File: src/rtl/enc_dec_pkg.sv
// Shared constants, frame field offsets and key mask for the function-1 codec.
// Field offsets use frame index 0 = MSB.
package enc_dec_pkg;

  localparam int FRAME_W = 78;
  localparam int PT_W    = 60;
  localparam int KEY_W   = 11;
  localparam int SUM_W   = 61;

  localparam logic [5:0] HDR_F1 = 6'b000001;

  localparam int HDR_FIRST = 0;
  localparam int HDR_LAST  = 5;
  localparam int KEY_FIRST = 6;
  localparam int KEY_LAST  = 16;
  localparam int SUM_FIRST = 17;
  localparam int SUM_LAST  = 77;

  typedef enum logic [1:0] {
    S_IDLE,
    S_CALC,
    S_HOLD
  } enc_state_e;

  // Mask segments, MSB first: r, ~r, ~r, r, ~r, top five bits of r.
  function automatic logic [PT_W-1:0] mask_f1(
    input logic [KEY_W-1:0] r
  );
    return {r, ~r, ~r, r, ~r, r[10:6]};
  endfunction

endpackage

File: src/rtl/encrypt_function_1_lfsr11.sv
// Seedable 11-bit maximal-length LFSR supplying the per-word random key.
// A zero seed is replaced by 1 so the register can never lock up.
module lfsr11 #(
  parameter logic [10:0] RST_VAL = 11'h001
) (
  input  logic        clk,
  input  logic        rst_n,
  input  logic        load,
  input  logic [10:0] seed,
  input  logic        adv,
  output logic [10:0] value
);

  logic [10:0] lfsr_q;
  logic [10:0] lfsr_d;

  always_comb begin
    lfsr_d = lfsr_q;
    if (load) begin
      lfsr_d = (seed == 11'h000) ? 11'h001 : seed;
    end else if (adv) begin
      lfsr_d = {lfsr_q[9:0], lfsr_q[10] ^ lfsr_q[8]};
    end
  end

  always_ff @(posedge clk or negedge rst_n) begin
    if (!rst_n) begin
      lfsr_q <= RST_VAL;
    end else begin
      lfsr_q <= lfsr_d;
    end
  end

  assign value = lfsr_q;

endmodule

File: src/rtl/encrypt_function_1.sv
// Function-1 encryptor: plaintext plus LFSR-derived mask, framed with
// header and key, behind valid/ready handshakes on both sides.
module encrypt_function_1
  import enc_dec_pkg::*;
#(
  parameter logic [5:0]  HDR      = HDR_F1,
  parameter logic [10:0] LFSR_RST = 11'h001
) (
  input  logic        Clk,
  input  logic        Rst_n,
  input  logic        seed_load,
  input  logic [10:0] seed,
  input  logic        in_valid,
  output logic        in_ready,
  input  logic [59:0] in_data,
  output logic        out_valid,
  input  logic        out_ready,
  output logic [77:0] out_data
);

  enc_state_e         state_q, state_d;
  logic [PT_W-1:0]    p_q, p_d;
  logic [KEY_W-1:0]   r_q, r_d;
  logic               out_valid_q, out_valid_d;
  logic [FRAME_W-1:0] out_data_q, out_data_d;
  logic [FRAME_W-1:0] frame;
  logic [SUM_W-1:0]   sum;
  logic [KEY_W-1:0]   key;
  logic               accept;

  lfsr11 #(
    .RST_VAL(LFSR_RST)
  ) u_lfsr (
    .clk  (Clk),
    .rst_n(Rst_n),
    .load (seed_load),
    .seed (seed),
    .adv  (accept),
    .value(key)
  );

  assign in_ready = (state_q == S_IDLE)
                 || (state_q == S_HOLD && out_ready);
  assign accept   = in_valid && in_ready;

  // Both operands are 60 bits, so the 61-bit sum cannot overflow.
  assign sum = {1'b0, p_q} + {1'b0, mask_f1(r_q)};

  always_comb begin
    frame = '0;
    frame[FRAME_W-1-HDR_FIRST -: HDR_LAST-HDR_FIRST+1] = HDR;
    frame[FRAME_W-1-KEY_FIRST -: KEY_LAST-KEY_FIRST+1] = r_q;
    frame[FRAME_W-1-SUM_FIRST -: SUM_LAST-SUM_FIRST+1] = sum;
  end

  always_comb begin
    state_d     = state_q;
    p_d         = p_q;
    r_d         = r_q;
    out_valid_d = out_valid_q;
    out_data_d  = out_data_q;
    case (state_q)
      S_IDLE: begin
        if (accept) begin
          p_d     = in_data;
          r_d     = key;
          state_d = S_CALC;
        end
      end
      S_CALC: begin
        out_data_d  = frame;
        out_valid_d = 1'b1;
        state_d     = S_HOLD;
      end
      S_HOLD: begin
        if (out_ready) begin
          out_valid_d = 1'b0;
          if (in_valid) begin
            p_d     = in_data;
            r_d     = key;
            state_d = S_CALC;
          end else begin
            state_d = S_IDLE;
          end
        end
      end
      default: begin
        state_d     = S_IDLE;
        out_valid_d = 1'b0;
      end
    endcase
  end

  always_ff @(posedge Clk or negedge Rst_n) begin
    if (!Rst_n) begin
      state_q     <= S_IDLE;
      p_q         <= '0;
      r_q         <= '0;
      out_valid_q <= 1'b0;
      out_data_q  <= '0;
    end else begin
      state_q     <= state_d;
      p_q         <= p_d;
      r_q         <= r_d;
      out_valid_q <= out_valid_d;
      out_data_q  <= out_data_d;
    end
  end

  assign out_valid = out_valid_q;
  assign out_data  = out_data_q;

endmodule

File: config.mk
export PLATFORM = ihp-sg13g2
export DESIGN_NAME = encrypt_function_1
export DESIGN_NICKNAME = d
export VERILOG_FILES = /design/src/rtl/enc_dec_pkg.sv /design/src/rtl/encrypt_function_1_lfsr11.sv /design/src/rtl/encrypt_function_1.sv
export SDC_FILE = /design/constraint.sdc
export NUM_CORES = 1
export LEC_CHECK = 0
export ABC_AREA = 1
export BUFFER_PORTS_ARGS = -buffer_cell sg13g2_buf_2
export CORE_MARGIN = 17
export CORE_UTILIZATION = 60
export DETAILED_ROUTE_END_ITERATION = 8
export GPL_TIMING_DRIVEN = 0
export PLACE_DENSITY = 0.85
export SLEW_MARGIN = 10
export SYNTH_ARGS = -nofsm -noshare
export SYNTH_HDL_FRONTEND = slang
export SYNTH_SLANG_ARGS = --single-unit
File: constraint.sdc
create_clock -name Clk -period 5.9 [get_ports Clk]
set_clock_uncertainty 0.2 [all_clocks]
set_input_delay 0.295 -clock Clk [delete_from_list [all_inputs] [get_ports Clk]]
set_output_delay 0.295 -clock Clk [all_outputs]
set_load 0.02 [all_outputs]
==> flow_summary.json, run 1 <==
{
  "reg2reg_from": "r_q[9]",
  "setup-violations-final": 0,
  "ys_types": 32,
  "synth_seq_cells": 158,
  "critPathLaunch": "r_q[9]",
  "setup_tns_ns": 0,
  "yosys_warnings": 1,
  "dp_hpwl_um": 31130,
  "die_h_um": 201.6,
  "htreeDepth": 5,
  "regArea_mm2": 0.007740,
  "worst-path-buf-inv": 3,
  "hold_violations": 0,
  "nFillCells": 1122,
  "grt_pass1_wl_um": 63770,
  "syn_to_final_growth_pct": 27.02,
  "routedWlPerCell_um": 27.34,
  "drc": 0,
  "critPathRequiredTime_ns": 5.95,
  "clock_latency_ns": 0.37,
  "worst-setup-path-type": "flip-flop to flip-flop",
  "timing.critical_path.to_type": "flip-flop",
  "drv_fanout": 1,
  "maxCapViolations": 0,
  "layout-drive-gt1-share_pct": 17.85,
  "seq_area_frac_synth_pct": 45.94,
  "path_clk_slew_ns": 0.03,
  "clk_path_buf_depth": 3,
  "die-area_mm2": 0.04063,
  "rows": 43,
  "cts_tree": "built",
  "fmax_ghz": 0.2922,
  "critPathLaunchType": "flip-flop",
  "violations": "fanout limit",
  "dp.cells": 1433,
  "syn_area_mm2": 0.01685,
  "gr-usage-metal4_pct": 1.235,
  "p_leak_nw": 536.3,
  "grtUsagemetal3_pct": 20.76,
  "grt-ovfl-total": 0,
  "port_buffers": 150,
  "drt_iter0_drc": 867,
  "first_pass_iters": 5,
  "vias": 9383,
  "gp_congestion": 0.5372,
  "status": "finished, violations left",
  "cts_sinks": 158,
  "totalWireLength_um": 42570,
  "final_cell_mix": "nor2_1 (268), dfrbpq_1 (158), a21oi_1 (155), buf_2 (155), inv_1 (144)",
  "grt.total_usage_pct": 13.98,
  "rsz0062_at_grt": "false",
  "finalInstanceArea_mm2": 0.02140,
  "antenna_found_initial": 0,
  "drtAntennaViolNets": 0,
  "crit_fanout": 8,
  "hold_slack_ns": 0.04361,
  "synth_cells": 1215,
  "grt_pass1_vias": 9133,
  "global_route.usage.metal2_pct": 35.68,
  "gr-max-usage-layer": "Metal2",
  "cp_top_family": "simple AND/OR/NAND/NOR gates",
  "slowest_delay_ns": 0.25,
  "min_from": "seed_load",
  "worstHoldPathType": "primary input to flip-flop",
  "cpMostUsedCell": "nand2_2",
  "final_max_slew_viol_count": 0,
  "vias_per_cell": 6.026,
  "grt_max_degree": 17,
  "postPlaceCellArea_mm2": 0.01870,
  "arrival_ns": 3.48,
  "cts_root_buffer": "buf_8",
  "worst_ir_drop_vdd_v": 0.003807,
  "tightest_slew_ns": 0.3221,
  "syn_area_per_cell_um2": 13.87,
  "antennaDiodeCount": 0,
  "cts_made_buffers": 49,
  "nets": 1633,
  "cts_setup_buffers": 0,
  "power_density_mw_per_mm2": 231.4,
  "start_util_pct": 62.06,
  "tap_cells": 0,
  "multi_input_area_mm2": 0.007813,
  "crit_slowest_cell": "buf_1",
  "coreArea_mm2": 0.02715,
  "final_cells": 1557,
  "slew_headroom_pct": 87.15,
  "fin_crit_ns": 3.422,
  "finalCritPeriodShare_pct": 58.00,
  "final_common_cell": "nor2_1",
  "die_w_um": 201.6,
  "ios": 156
}
-- registers in the layout (all words and copies together), names as in the netlist --
| signal | flops |
|---|---|
| u_lfsr.value | 11 |
| r_q | 11 |
| out_data | 73 |
| state_q | 2 |
| out_valid | 1 |
| p_q | 60 |
-- logic make-up after synthesis --
group | count (synthesis) | synth area share (%)
xor gates and xnor gates | 52 | 4.479
buffers and inverters | 193 | 7.656
and+or+nand+nor | 585 | 28.06
DFF | 158 | 45.94
other | 1 | 0.04307
muxes | 26 | 2.800
AOI/OAI and AO/OA | 200 | 11.03
-- tightest hold or removal path: stages --
cell and delay, ns:
buf_2 0.07, nor2_1 0.06, a21oi_1 0.04, nand3_1 0.05
o21ai_1 0.05
-- per-stage QoR --
| step | util (%) | setup WS, ns | power [mW] |
|---|---|---|---|
| floorplan | - | 3.276 | 3.163 |
| global placement | 67.18 | 2.895 | 3.644 |
| detailed placement | 68.89 | 2.607 | 3.714 |
| CTS | 78.80 | 2.526 | 4.931 |
| global route | 78.83 | 2.189 | 5.192 |
| finish | 78.83 | 2.478 | 4.953 |
-- worst paths after layout --
kind                                         to  slack [ns]  cells past startpoint
max in group asynchronous                p_q[0]        4.54                      6
worst min register to register     out_data[72]        0.08                      1
worst max register to register     out_data[59]        2.48                     40
min in group asynchronous               p_q[49]        0.21                      3
worst max-delay path               out_data[59]        2.48                     40
worst min-delay path            u_lfsr.value[0]        0.04                      5
-- routing by layer --
layer | wire (µm) | vias up
Metal1 | - | 4634
Metal2 | 21210 | 4294
Metal3 | 17790 | 447
Metal4 | 3520 | 8
Metal5 | 41 | -
-- cells in the mapped netlist (all sizes together) --
library cell  count  area share [%]
a21o              3            0.23
a21oi           156             8.4
a221oi            5            0.43
and2              9            0.48
and3              3            0.23
buf              48             2.9
dfrbpq          158              46
inv             145             4.8
mux2             26             2.8
nand2           199             9.9
nand2b           16            0.93
nand3            41             2.2
nand3b            2            0.15
nand4             1           0.065
nor2            268              12
nor2b            28             1.5
nor3             11            0.59
nor4              7            0.45
o21ai            36             1.9
tielo             1           0.043
xnor2            47             4.0
xor2              5            0.43
-- what timing repair did --
| action | in CTS | in global routing |
|---|---|---|
| gates resized for setup | 0 | 0 |
| hold buffers | 72 | 0 |
| endpoints found under the hold margin | 73 | 0 |
-- report_power, final --
group	total [mW]	switching (mW)	internal [mW]
clock network	1.17	0.364	0.804
logic	1.72	1.06	0.661
registers	2.06	0.143	1.92
-- final cells by class --
| cell class | instances | share of cell area, % |
|---|---|---|
| clock buffers | 49 | 7.028 |
| clock inverters | 2 | 0.05086 |
| plain buffers | 48 | 2.247 |
| multi-input cells | 863 | 36.50 |
| flip-flops and latches | 158 | 36.16 |
| repair buffers | 287 | 14.06 |
| inverters | 145 | 3.781 |
| tie cells | 5 | 0.1695 |
Power figures use the tool's default switching activity.
==> run 2: changes to the inputs <==
CORE_UTILIZATION = 52   (was 60)
PLACE_DENSITY = 0.78   (was 0.85)
clock period = 3.08 ns   (was 5.9 ns; I/O delays follow)
==> run 2 against run 1 <==
Effect of this change:
- the run still ends with fanout limit unresolved
- sequential cell count stayed put
- worst setup slack worse by 2.4 ns
- wire length is 2.9% higher
- critical path depth is 3 lower
- register-to-register slack worse by 2.4 ns
- first-iteration DRC count is 38% lower
- combinational power is 110% higher
- worst hold slack better by 0.0083 ns
- clock power is 91% higher
- critical path type unchanged
- largest power group unchanged
- highest routed layer is now Metal4
==> flow_summary.json, run 2 (synthesized netlist as in run 1, its figures left out) <==
{
  "slowest_delay_ns": 0.21,
  "first_pass_iters": 5,
  "wl_metal3_um": 18700,
  "critPathRequiredTime_ns": 3.13,
  "r2r-end": "out_data[54]",
  "worst-setup-path-type": "flip-flop to flip-flop",
  "grt_pass1_vias": 9257,
  "worst-r2r-setup-slack_ns": 0.03,
  "maxCapViolations": 0,
  "grt-ovfl-total": 0,
  "p_leak_nw": 765.1,
  "die_w_um": 214.0,
  "routedWlPerCell_um": 26.41,
  "die-area_mm2": 0.04580,
  "whs_endpoint": "u_lfsr.value[2]",
  "hold_depth": 5,
  "clk_path_buf_depth": 3,
  "tightest_slew_ns": 0.3586,
  "grt_pass1_wl_um": 64670,
  "setup_tns_ns": 0,
  "cts_made_buffers": 49,
  "cts_root_buffer": "buf_8",
  "layout-drive-gt1-share_pct": 18.75,
  "final_max_slew_viol_count": 0,
  "worstHoldPathType": "primary input to flip-flop",
  "clock_latency_ns": 0.37,
  "syn_to_final_growth_pct": 32.94,
  "vias": 9625,
  "path_clk_slew_ns": 0.03,
  "finalCritPeriodShare_pct": 99.04,
  "timing.critical_path.to_type": "flip-flop",
  "final_common_cell": "nor2_1",
  "cts_sinks": 158,
  "arrival_ns": 3.10,
  "tap_cells": 0,
  "slew_headroom_pct": 85.70,
  "hold_violations": 0,
  "ios": 156,
  "antennaDiodeCount": 0,
  "htreeDepth": 5,
  "metal2_length_um": 22380,
  "reg2reg_depth": 37,
  "gp_congestion": 0.5379,
  "violations": "fanout limit",
  "start_util_pct": 52.83,
  "rows": 47,
  "totalWireLength_um": 43810,
  "fin_total_pwr_mw": 9.811,
  "reg2reg_from": "r_q[6]",
  "dp_worst_setup_slack_ns": -0.2659,
  "drtAntennaViolNets": 0,
  "vias_per_cell": 5.802,
  "largest_reg_flops": 73,
  "cp_top_family": "simple AND/OR/NAND/NOR gates",
  "drt_iter0_drc": 535,
  "postPlaceCellArea_mm2": 0.01871,
  "grt_max_degree": 17,
  "status": "finished, violations left",
  "crit_fanout": 4,
  "crit_slowest_cell": "dfrbpq_2",
  "critPathLaunchType": "flip-flop",
  "cpMostUsedCell": "nand2_2",
  "setup-violations-final": 0,
  "port_buffers": 150,
  "final_core_util_pct": 70.24,
  "finalInstanceArea_mm2": 0.02240,
  "rsz0062_at_grt": "true",
  "power_density_mw_per_mm2": 438.0,
  "nets": 1735,
  "dp_hpwl_um": 31700,
  "timing.final.ws_setup_ns": 0.02943,
  "drv_fanout": 1,
  "fmax_ghz": 0.3278,
  "final_cell_mix": "nor2_1 (267), buf_1 (192), buf_2 (157)",
  "worst_ir_drop_vdd_v": 0.01594,
  "grt.total_usage_pct": 12.53,
  "die_h_um": 214.0,
  "worst-path-buf-inv": 1,
  "antenna_found_initial": 0,
  "min_from": "seed_load",
  "cts_tree": "built",
  "coreArea_mm2": 0.03189,
  "route.metal4.wl_um": 2725,
  "fin_crit_ns": 3.051,
  "drc": 0
}
[run 2: cell types whose count changed in the layout (fill, tap and decap cells not counted), moves of 2 or more]
cell / change
nand2_1: -14
buf_2: +2
buf_1: +90
dfrbpq_2: +3
inv_4: +3
buf_8: +3
nand2_2: +14
inv_1: -8
dlygate4sd3_1: +6
dfrbpq_1: -3
inv_8: +2
inv_2: +3
[run 2: worst max path at each step]
stage                     cells past startpoint  startpoint  slack (ns)      endpoint
after detailed placement                     38      r_q[6]       -0.27  out_data[54]
after floorplan                              37      r_q[6]        0.46  out_data[60]
after global routing                         38      r_q[6]       -0.17  out_data[54]
after CTS                                    36      r_q[9]       0.001  out_data[57]
after global placement                       35      r_q[4]        0.11  out_data[59]
final                                        37      r_q[6]        0.03  out_data[54]
[run 2: worst register-to-register path: cells and delay by family (launching register included)]
family                 cells  stage delay, ns
buffers and inverters      1            0.09
AND/OR/NAND/NOR           35            2.26
AO/OA/AOI/OAI              1            0.17
flip-flops                 1            0.21
[run 2: repair_timing]
action | CTS | global route
pin swaps | 6 | 13
setup endpoints to repair | 16 | 18
gates resized for setup | 14 | 41
cloned | 0 | 0
hold buffers | 78 | 0
setup buffers | 53 | 59
hold endpoints to repair | 73 | 0
[run 2: where the power goes]
part | internal (mW) | switching [mW]
Combinational | 1.48 | 2.14
Sequential | 3.68 | 0.279
Clock | 1.54 | 0.693
Total | 6.70 | 3.11
[run 2: layer usage]
metal / up-vias / global-route usage (%) / part of all wire [%]
Metal1: 4852 / - / -
Metal2: 4410 / 31.47 / 51
Metal3: 363 / 19.29 / 43
Metal4: 0 / 0.7038 / 6.2
Metal5: - / 0 / 0
[run 2: per-stage QoR]
step	instances	hold WS (ns)
detailed placement	1434	0.08017
floorplan	1219	0.05101
finish	1659	0.05186
global placement	1369	0.07665
CTS	1616	0.01431
global route	1659	0.05626
[run 2: final cells by class]
| type | count | area [µm²] |
|---|---|---|
| fill | 1510 | 9493 |
| clock inverter | 2 | 10.89 |
| multi-input combinational | 863 | 7873 |
| tie | 5 | 36.29 |
| buffer | 45 | 391.9 |
| timing repair buffer | 392 | 3983 |
| clock buffer | 49 | 1504 |
| sequential | 158 | 7746 |
| inverter | 145 | 856.4 |
==> run 3: changes to the inputs <==
CELL_PAD_IN_SITES_DETAIL_PLACEMENT = 1   (was unset)
CELL_PAD_IN_SITES_GLOBAL_PLACEMENT = 2   (was unset)
CORE_UTILIZATION = 33   (was 52)
PLACE_DENSITY = 0.79   (was 0.78)
REMOVE_ABC_BUFFERS = 1   (was unset)
TNS_END_PERCENT = 1   (was unset)
==> run 3 against run 2 <==
Effect of this change:
- the run still ends with fanout limit unresolved
- worst setup slack better by 0.029 ns
- sequential share of layout area up 0.81 points
- die area increased by 48%
- sequential cell count did not move
- largest power group unchanged
- largest cell class unchanged
==> flow_summary.json, run 3 (synthesized netlist as in run 1, its figures left out) <==
{
  "drt_iter0_drc": 412,
  "final_cell_mix": "nor2_1 (266), a21oi_1 (155), buf_2 (154)",
  "antenna_found_initial": 1,
  "nFillCells": 3634,
  "metal2_length_um": 25440,
  "slew_headroom_pct": 88.01,
  "die-area_mm2": 0.06758,
  "port_buffers": 150,
  "worst-setup-path-type": "flip-flop to flip-flop",
  "cts_root_buffer": "buf_8",
  "violations": "fanout limit",
  "nets": 1678,
  "crit_fanout": 4,
  "setup-violations-final": 0,
  "die_w_um": 260.0,
  "grt_pass1_vias": 9640,
  "timing.critical_path.to_type": "flip-flop",
  "grt-ovfl-total": 0,
  "clock_latency_ns": 0.37,
  "worst-path-buf-inv": 7,
  "drtAntennaViolNets": 0,
  "rows": 59,
  "multi_input_area_mm2": 0.007864,
  "critPathLaunchType": "flip-flop",
  "coreArea_mm2": 0.05031,
  "first_pass_iters": 7,
  "rsz0062_at_grt": "true",
  "critPathLaunch": "r_q[9]",
  "start_util_pct": 33.49,
  "route.metal4.wl_um": 560,
  "drv_fanout": 1,
  "grt_max_degree": 17,
  "layout-drive-gt1-share_pct": 19.10,
  "clk_path_buf_depth": 3,
  "reg2reg_from": "r_q[9]",
  "dp_hpwl_um": 35370,
  "gp_congestion": 0.5212,
  "tap_cells": 0,
  "status": "finished, violations left",
  "htreeDepth": 5,
  "regArea_mm2": 0.007755,
  "slowest_delay_ns": 0.24,
  "hold_violations": 0,
  "vias_per_cell": 5.583,
  "antennaDiodeCount": 0,
  "vias": 8944,
  "cpMostUsedCell": "nand2_2",
  "routedWlPerCell_um": 29.09,
  "cts_sinks": 158,
  "maxCapViolations": 0,
  "min_from": "seed_load",
  "grt_pass1_wl_um": 70120,
  "finalCritPeriodShare_pct": 98.09,
  "largest_reg_flops": 73,
  "fin_total_pwr_mw": 9.690,
  "fmax_ghz": 0.3310,
  "hold_slack_ns": 0.07242,
  "critPathRequiredTime_ns": 3.13,
  "cts_tree": "built",
  "ios": 156,
  "worst_ir_drop_vdd_v": 0.01133,
  "tightest_slew_ns": 0.3007,
  "crit_slowest_cell": "dfrbpq_2",
  "power_density_mw_per_mm2": 442.2,
  "die_h_um": 260.0,
  "drc": 0,
  "cts_made_buffers": 49,
  "totalWireLength_um": 46610,
  "cp_top_family": "simple AND/OR/NAND/NOR gates",
  "arrival_ns": 3.07,
  "worstHoldPathType": "primary input to flip-flop",
  "fin_crit_ns": 3.021,
  "grt.total_usage_pct": 9.065,
  "final_common_cell": "nor2_1",
  "p_leak_nw": 1765,
  "wl_metal3_um": 20590,
  "final_cells": 1602,
  "worst-r2r-setup-slack_ns": 0.06,
  "setup_tns_ns": 0,
  "final_max_slew_viol_count": 0,
  "path_clk_slew_ns": 0.03,
  "dp.cells": 1409,
  "syn_to_final_growth_pct": 30.03
}
-- run 3: area by class of cell --
type                            count  area share [%]
Multi-Input combinational cell    863           35.89
Sequential cell                   158           35.39
Timing Repair Buffer              380           17.83
Clock buffer                       49           6.865
Inverter                          145           3.809
Tie cell                            5          0.1656
Clock inverter                      2         0.04969
-- run 3: routing by layer --
layer / vias to the layer above / global-route usage, % / share of wire [%]
Metal5: - / 0 / 0.026
Metal4: 2 / 0 / 1.2
Metal3: 77 / 14.37 / 44
Metal2: 4124 / 22.79 / 55
Metal1: 4741 / - / -
-- run 3: report_power, final --
part	switching (mW)	total, mW	internal, mW
Clock	0.756	2.30	1.54
Sequential	0.302	3.99	3.68
Combinational	2.02	3.40	1.38
Total	3.08	9.69	6.61
-- run 3: worst paths after layout --
check                                  end  cells after the start
max                           out_data[45]                     38
min                        u_lfsr.value[2]                      5
max reg2reg                   out_data[45]                     38
min reg2reg                         r_q[0]                      1
max in group asynchronous       state_q[0]                      6
min in group asynchronous     out_data[58]                      3
-- run 3: through the flow --
step / cell area (µm²) / utilization [%] / setup WS [ns]
global route: 21910 / 43.55 / -0.2274
finish: 21910 / 43.55 / 0.05880
floorplan: 16400 / - / -0.6561
CTS: 21580 / 42.89 / 0.005299
global placement: 17760 / 35.30 / -2.169
detailed placement: 18400 / 36.57 / -0.4402
-- run 3: repair_timing --
item                                    4_1_cts  5_1_grt
hold endpoints to repair                     73        0
setup buffers                                36       37
endpoints found under the setup margin       21       19
pin swaps                                     5        9
hold buffers                                 77        0
resized for setup                            29       27
-- run 3: tightest hold or removal path: cells and delay by family --
family	cells	cell delay, ns
simple gates	2	0.13
buf+inv	3	0.32
